File: config.mk
export PLATFORM = asap7
export DESIGN_NAME = au_add_seq
export DESIGN_NICKNAME = d
export VERILOG_FILES = /design/src/rtl/au_add_seq_pkg.sv /design/src/rtl/au_add_seq_digit.sv /design/src/rtl/au_add_seq.sv
export SDC_FILE = /design/constraint.sdc
export NUM_CORES = 1
export LEC_CHECK = 0
export BUFFER_PORTS_ARGS = -buffer_cell BUFx2_ASAP7_75t_R
export CORE_MARGIN = 1
export CORE_UTILIZATION = 56
export CORNER = WC
export DETAILED_ROUTE_END_ITERATION = 6
export GPL_TIMING_DRIVEN = 1
export PLACE_DENSITY_LB_ADDON = 0.1
export SLEW_MARGIN = 10
export SYNTH_ARGS = -nofsm -noshare
export SYNTH_HDL_FRONTEND = slang
export SYNTH_SLANG_ARGS = --single-unit
export TNS_END_PERCENT = 1
File: constraint.sdc
# times in ps, capacitances in fF
create_clock -name clk -period 1850 [get_ports clk]
set_input_delay 92.5 -clock clk [delete_from_list [all_inputs] [get_ports clk]]
set_output_delay 92.5 -clock clk [all_outputs]
set_load 2 [all_outputs]
File: src/rtl/au_add_seq_pkg.sv
// Shared definitions for the digit-serial adder: FSM state encoding and
// the slice-count / counter-width derivation used by au_add_seq.
package au_pkg;

  // Controller states. The encoding is binary; only these three are legal.
  typedef enum logic [1:0] {
    ST_IDLE = 2'd0,
    ST_CALC = 2'd1,
    ST_DONE = 2'd2
  } state_t;

  // Number of DIGIT-bit slices making up one WIDTH-bit operand.
  function automatic int slice_count(input int width, input int digit);
    return width / digit;
  endfunction

  // Width of the slice counter; at least one bit even when there is a single slice.
  function automatic int count_width(input int n);
    return (n > 1) ? $clog2(n) : 1;
  endfunction

endpackage

File: src/rtl/au_add_seq_digit.sv
// One DIGIT-bit slice of the serial adder: purely combinational.
// Produces the slice sum, the carry into the next slice and a flag
// telling whether this slice of the sum is all zeros.
module au_add_digit #(
  parameter int DIGIT = 4
) (
  input  logic [DIGIT-1:0] a,
  input  logic [DIGIT-1:0] b,
  input  logic             ci,
  output logic [DIGIT-1:0] s,
  output logic             co,
  output logic             zero
);

  logic [DIGIT:0] total;

  // Slice addition with one extra bit to capture the carry-out.
  always_comb begin
    total = {1'b0, a} + {1'b0, b} + {{DIGIT{1'b0}}, ci};
  end

  assign s    = total[DIGIT-1:0];
  assign co   = total[DIGIT];
  assign zero = ~|total[DIGIT-1:0];

endmodule

File: src/rtl/au_add_seq.sv
// Digit-serial adder: accepts a, b, ci with a valid/ready handshake, adds
// one DIGIT-bit slice per clock (LSB first, carry held in a register) and
// presents s, co, z with a valid/ready handshake. The zero flag is built up
// slice by slice rather than by comparing the whole sum at the end.
module au_add_seq
  import au_pkg::*;
#(
  parameter int WIDTH = 8,
  parameter int DIGIT = 4
) (
  input  logic             clk,
  input  logic             rst,
  input  logic             in_valid,
  output logic             in_ready,
  input  logic [WIDTH-1:0] a,
  input  logic [WIDTH-1:0] b,
  input  logic             ci,
  output logic             out_valid,
  input  logic             out_ready,
  output logic [WIDTH-1:0] s,
  output logic             co,
  output logic             z
);

  localparam int N  = slice_count(WIDTH, DIGIT);
  localparam int CW = count_width(N);
  localparam logic [CW-1:0] LAST = CW'(N - 1);

  state_t           state;
  logic [WIDTH-1:0] a_q;
  logic [WIDTH-1:0] b_q;
  logic [WIDTH-1:0] acc;
  logic             carry_q;
  logic             zero_q;
  logic [CW-1:0]    cnt;

  logic [31:0]      base;
  logic [DIGIT-1:0] a_sl;
  logic [DIGIT-1:0] b_sl;
  logic [DIGIT-1:0] s_sl;
  logic             c_sl;
  logic             z_sl;
  logic [WIDTH-1:0] next_acc;

  // Bit offset of the slice being worked on in the current CALC cycle.
  always_comb begin
    base = 32'(cnt) * 32'(DIGIT);
  end

  // Pick the current operand slices out of the latched operands; the
  // operand registers themselves are never shifted or overwritten in CALC.
  always_comb begin
    a_sl = a_q[base +: DIGIT];
    b_sl = b_q[base +: DIGIT];
  end

  au_add_digit #(
    .DIGIT (DIGIT)
  ) u_digit (
    .a    (a_sl),
    .b    (b_sl),
    .ci   (carry_q),
    .s    (s_sl),
    .co   (c_sl),
    .zero (z_sl)
  );

  // Partial sum with the current slice merged in; becomes the result on the last slice.
  always_comb begin
    next_acc = acc;
    next_acc[base +: DIGIT] = s_sl;
  end

  // Controller, datapath registers and registered handshake/result outputs.
  always_ff @(posedge clk or posedge rst) begin
    if (rst) begin
      state     <= ST_IDLE;
      a_q       <= '0;
      b_q       <= '0;
      acc       <= '0;
      carry_q   <= 1'b0;
      zero_q    <= 1'b0;
      cnt       <= '0;
      s         <= '0;
      co        <= 1'b0;
      z         <= 1'b0;
      in_ready  <= 1'b1;
      out_valid <= 1'b0;
    end else begin
      case (state)
        ST_IDLE: begin
          if (in_valid) begin
            a_q      <= a;
            b_q      <= b;
            carry_q  <= ci;
            zero_q   <= 1'b1;
            cnt      <= '0;
            acc      <= '0;
            in_ready <= 1'b0;
            state    <= ST_CALC;
          end else begin
            in_ready <= 1'b1;
          end
        end
        ST_CALC: begin
          acc     <= next_acc;
          carry_q <= c_sl;
          zero_q  <= zero_q & z_sl;
          if (cnt == LAST) begin
            // Last slice: publish the completed result and raise out_valid.
            s         <= next_acc;
            co        <= c_sl;
            z         <= zero_q & z_sl;
            out_valid <= 1'b1;
            state     <= ST_DONE;
          end else begin
            cnt <= cnt + CW'(1);
          end
        end
        ST_DONE: begin
          if (out_ready) begin
            // Result consumed; new operands can only be taken from the next cycle on.
            out_valid <= 1'b0;
            in_ready  <= 1'b1;
            state     <= ST_IDLE;
          end else begin
            out_valid <= 1'b1;
          end
        end
        default: begin
          out_valid <= 1'b0;
          in_ready  <= 1'b1;
          state     <= ST_IDLE;
        end
      endcase
    end
  end

endmodule
Word level (Yosys, flattened, before mapping)
Cells that the tools add are included.
{"block": "totals", "ff_bits": 41, "input_bits": 21}
{"block": "op_classes", "n_bitwise": 3, "addsub": 4, "n_eq_ne": 5, "n_shift": 4, "n_reduce_logical": 10, "n_mux": 20}
{"cell": "negation 3 -> 34 bit", "count": 1}
{"cell": "variable shift 4 x 34 -> 8 bit, first input constant", "count": 1}
{"cell": "indexed part select 4 x 34 -> 8 bit", "count": 1}
{"cell": "one-hot mux 8 bit (2 select lines)", "count": 1}
{"cell": "indexed part select 8 x 4 -> 4 bit", "count": 2}
{"cell": "AND reduction 2 bit", "count": 5}
{"cell": "bitwise mux 8 bit", "count": 1}
{"cell": "two-way mux 1 bit", "count": 8}
{"cell": "two-way mux 8 bit", "count": 1}
{"cell": "two-way mux 2 bit", "count": 3}
{"cell": "inequality test 2 bit, second input constant", "count": 3}
{"cell": "one-hot mux 1 bit (2 select lines)", "count": 3}
{"cell": "one-hot mux 1 bit (3 select lines)", "count": 2}
{"cell": "one-hot mux 2 bit (3 select lines)", "count": 1}
{"cell": "adder 4 x 4 -> 5 bit", "count": 1}
{"cell": "adder 5 x 1 -> 5 bit", "count": 1}
{"cell": "OR reduction 4 bit", "count": 1}
{"cell": "AND reduction 3 bit", "count": 1}
{"cell": "== test 2 x 1 -> 1 bit, second input constant", "count": 1}
{"cell": "== test 2 bit, second input constant", "count": 1}
{"cell": "zero test 2 bit", "count": 1}
{"cell": "inverter 1 bit", "count": 2}
{"cell": "nonzero test 2 bit", "count": 1}
{"cell": "adder 1 bit, second input constant", "count": 1}
{"cell": "2 further kinds", "count": 2}

Longest topological paths before layout
{"block": "logic_depth", "word_depth": 7, "mapped_depth": 12, "mapped_depth_nobuf": 11}

By module
A second synthesis with hierarchy kept.
{"block": "unflattened", "cells_unflattened": 192, "hier_area_um2": 27.921}
{"module": "au_add_seq", "instances": 1, "seq_area_each_um2": 14.026, "cells_each": 177, "area_each_um2": 26.215}
{"module": "au_add_digit", "instances": 1, "seq_area_each_um2": 0.000, "cells_each": 15, "area_each_um2": 1.706}

Least setup slack after synthesis
Ideal clock, no wire load.
{"block": "synth_timing", "kind": "reg2reg", "start": "register cnt", "end": "register z", "setup_time_ps": 34.3, "path_slack_ps": 1143.1, "required_time_ps": 1815.7, "path_buffers": 1, "stages_incl_launch_ff": 13, "period_less_slack_ps": 706.9, "arrival_time_ps": 672.6, "cell_sequence": "DFFASRHQNx1 INVx1 BUFx2 AOI21x1 FAx1 MAJx2 AO22x1 OA21x2 AOI21x1 FAx1 AND4x1 AND2x2 AO22x2"}
{"block": "synth_via", "elab_chain_len": 6, "word_cells_on_any_way": 8, "cone_classes": "2 x add/sub; 2 x shift; 1 x bitwise; 3 x reduce/logical"}
{"element": "from (decl)", "line": "au_add_seq.sv:35", "rtl": "logic [CW-1:0] cnt;"}
{"element": "from (signal assigned)", "line": "au_add_seq.sv:117", "rtl": "cnt <= cnt + CW'(1);"}
{"element": "indexed part select 8 x 4 -> 4 bit, on equally long branches", "line": "au_add_seq.sv:53, au_add_seq.sv:54"}
{"element": "adder 4 x 4 -> 5 bit", "line": "au_add_seq_digit.sv:19", "rtl": "total = {1'b0, a} + {1'b0, b} + {{DIGIT{1'b0}}, ci};"}
{"element": "adder 5 x 1 -> 5 bit", "line": "au_add_seq_digit.sv:19"}
{"element": "OR reduction 4 bit", "line": "au_add_seq_digit.sv:24", "rtl": "assign zero = ~|total[DIGIT-1:0];"}
{"element": "zero test 1 bit", "line": "au_add_seq_digit.sv:24"}
{"element": "AND 1 bit", "line": "au_add_seq.sv:113", "rtl": "z <= zero_q & z_sl;"}
{"element": "to (signal assigned)", "line": "au_add_seq.sv:113"}
{"element": "to (decl)", "line": "au_add_seq.sv:22", "rtl": "output logic z"}
Several ways; a longest one is shown, not always the timed one.
A chain may end at the register's enable or synchronous reset.

Worst setup path after layout
Ends and elaborated chain as after synthesis.

==> run summary <==
outcome -> finished clean
global placement routability congestion -> 0.505
Max Cap Viol -> 0
Layout Nets -> 269
post-route clock period utilization -> 44.1%
crit end category -> flip-flop
slowest cell on the critical path -> DFFASRHQNx1
WP data required -> 1900 ps
Clock power frac -> 9.2%
max-slew violation count -> 0
Ys Warns -> 1
drt first pass iters -> 3
post-detailed-route wirelength per cell -> 1.39 um
storage element area -> 14.0 um2
setup TNS -> 0 ps
number of cell rows -> 25
Die Y -> 9.00 um
Pint -> 0.0648 mW
RSZ-0062 raised after global routing -> no
Sink Count -> 37
final hold violation count -> 0
Top Family by Delay on Critical Path -> adder cells
worst rel slew slack -> 21.2%
Max IR drop VDD -> 0.654 mV
Placed Cells -> 288
DR vias -> 1648
critical-path cell list -> INVx1 -> AOI21x1 -> FAx1 -> MAJx2 -> AO22x1 -> OA21x2 -> AOI21x1 -> FAx1 -> AND4x1 -> AND2x2 -> AO22x2
Die ar. -> 80.9 um2
DRT Wirelength -> 410 um
Worst setup SP type -> flip-flop
DRT M2 WL -> 156 um
fillers -> 262
largest net degree at the start of global routing -> 35
worst-path maximum fanout -> 13
Seq cells post-synth -> 37
power share of the combinational group -> 53.3%
post-layout min period -> 816 ps
CTS root buffer -> BUFx2
Clk Latency, worst-skew pair -> 78 ps
Setup Skew -> 7.96 ps
Power Dens Cells -> 3330 nW/um2
GR Overflow Total -> 0
final setup violating endpoints -> 0
Top Ports -> 33
DRC violations left -> 0
M4 wire len -> 32 um
I/O Buffers -> 32
GRT Util Overall -> 7.08%
vias per cell -> 5.57
post-CTS setup buffers -> 0
Buf/Inv on CP -> 1
kind of critical path -> flip-flop to flip-flop
first-pass GRT wire length -> 710 um
Avg Inst Size Synth -> 0.154 um2
Area contributors post-synth -> DFFASRHQNx1 51%, OA21x2 9.3%, NAND2x1 8.3%
Ant. Diodes -> 0
dominant cell type by area after synthesis -> DFFASRHQNx1
switching portion of total power -> 40.4%
Worst path max stage delay -> 158 ps
worst min-delay path class -> input port to asynchronous set/reset pin
CTS Buffer Depth -> 2
CTS Buf Count -> 5
remaining antenna violation count -> 0
share of layout cells above drive strength 1 -> 35.8%
1st-iter DRT viols -> 24
Seq/Total Area, Yosys -> 51.2%
worst slew pin tran -> 252 ps
cts repair resizes -> 0
htree depth -> 2
TritonCTS clock tree -> built
detailed placement HPWL -> 323 um
Synth Cell Area -> 27.4 um2
sequential power share -> 37.6%
max frequency -> 1230 MHz
Pleak -> 273 nW
Netlist cell types -> 28
non-filler cells, final -> 296
area grow syn2layout -> 19.5%
max layer used -> M5
M3 wire len -> 201 um
Core Region -> 47.0 um2
top cell type's share of synthesized area -> 51.2%
Multi-input gate area -> 11.6 um2
Die Width -> 9.00 um
Critical Path AT -> 866 ps
CTS Hold Buffers Added -> 0
number of global-route vias before repair -> 1598
Initial Utilization -> 58.3%
clk slew on worst S/H paths -> 52 ps
post-synthesis cell count -> 178
P_sw -> 0.0441 mW
Pwr Total -> 0.109 mW
## Yosys cell counts (all sizes together)
cell type and n:
AO21 9, AOI22 2, OR3 1, AND4 1, INV 21, XOR2 2, OR2 2, DFFASRHQN 37
TIEHI 1, OA21 25, NOR2 1, OAI22 4, FA 3, AND3 3, BUF 9, OR4 1
AND2 13, MAJ 1, NOR3 2, AO22 3, NAND2 28, OAI21 3, AOI21 6
## worst reg2reg max path, delay by kind of cell (launching register included)
kind	cells	stage delay [ps]
buffers and inverters	1	113
AND/OR/NAND/NOR	2	105
AO/OA/AOI/OAI	5	160
adder cells (fa/ha/maj)	3	253
flip-flops	1	158
## metrics by stage
stage	hold slack, ps	setup slack, ps	area [um2]	util [%]
floorplan	79.3	1143	29.0	-
global placement	81.8	1054	32.1	68.2
detailed placement	82.5	1040	32.1	68.2
CTS	29.4	1033	32.8	69.7
global route	27.0	994	32.8	69.7
finish	30.0	1034	32.8	69.7
## kinds of logic (layout without fill, tap and decap cells)
logic type / Yosys count / in the layout / share of synthesized area, %
compound gates: 52 / 52 / 20.7
simple gates: 52 / 52 / 17.7
flops: 37 / 37 / 51.2
buf+inv: 30 / 62 / 6.22
fa+ha+maj: 4 / 4 / 2.71
xor+xnor: 2 / 2 / 1.28
other cells: 1 / 37 / 0.160
## registers in the layout, indices dropped and copies added, names as in the netlist
register,count
a_q,8
b_q,8
s,8
acc,4
state,2
carry_q,1
cnt,1
co,1
in_ready,1
out_valid,1
z,1
zero_q,1
## area by class of cell
| cell class | count | share of cell area (%) |
|---|---|---|
| Clock inverter | 1 | 0.223 |
| Tap cell | 50 | 4.45 |
| Inverter | 21 | 2.85 |
| Multi-Input combinational cell | 110 | 35.5 |
| Tie cell | 37 | 4.94 |
| Clock buffer | 7 | 1.87 |
| Timing Repair Buffer | 33 | 7.34 |
| Sequential cell | 37 | 42.8 |
## layer usage
layer,vias up,global-route usage (%)
M1,662,-
M2,897,15.3
M3,68,13.4
M4,21,3.36
M5,0,2.97
M6,0,0
M7,-,0
## layout by cell type (no fill, tap or decap)
master / n
NAND2x2: 2
AO22x2: 1
OR3x1: 1
DFFASRHQNx1: 37
AND4x1: 1
TIEHIx1: 37
FAx1: 3
INVx2: 1
NAND2x1: 26
NOR2x1: 1
BUFx8: 1
AOI21x1: 6
AND2x2: 13
MAJx2: 1
AND3x1: 3
AO21x1: 8
AO21x2: 1
OAI22x1: 4
OAI21x1: 3
OR4x2: 1
AOI22x1: 2
XOR2x1: 2
BUFx2: 39
INVx1: 20
NOR3x1: 2
INVx3: 1
OR2x2: 2
OA21x2: 25
AO22x1: 2
## path summary, 6_finish.rpt
| check | startpoint | to | slack [ps] | cells after the start |
|---|---|---|---|---|
| max reg2reg | cnt$_DFFE_PP0P_ | z$_DFFE_PP0P_ | 1034 | 11 |
| min | rst | a_q[0]$_DFFE_PP0P_ | 30 | 2 |
| min reg2reg | s[5]$_DFFE_PP0P_ | s[5]$_DFFE_PP0P_ | 81 | 1 |
| max | cnt$_DFFE_PP0P_ | z$_DFFE_PP0P_ | 1034 | 11 |
| max in group asynchronous | rst | in_ready$_DFFE_PP1P_ | 1643 | 3 |
| min in group clk | b[4] | b_q[4]$_DFFE_PP0P_ | 39 | 2 |
## power by group through the flow
stage	Sequential, mW	Combinational [mW]	Clock [mW]
6_report	0.0410	0.0581	0.0100
5_1_grt	0.0417	0.0614	0.0107
4_1_cts	0.0411	0.0587	0.0102
3_5_place_dp	0.0417	0.0586	0
3_3_place_gp	0.0417	0.0579	0
2_1_floorplan	0.0390	0.0541	0
Power figures use the tool's default switching activity.
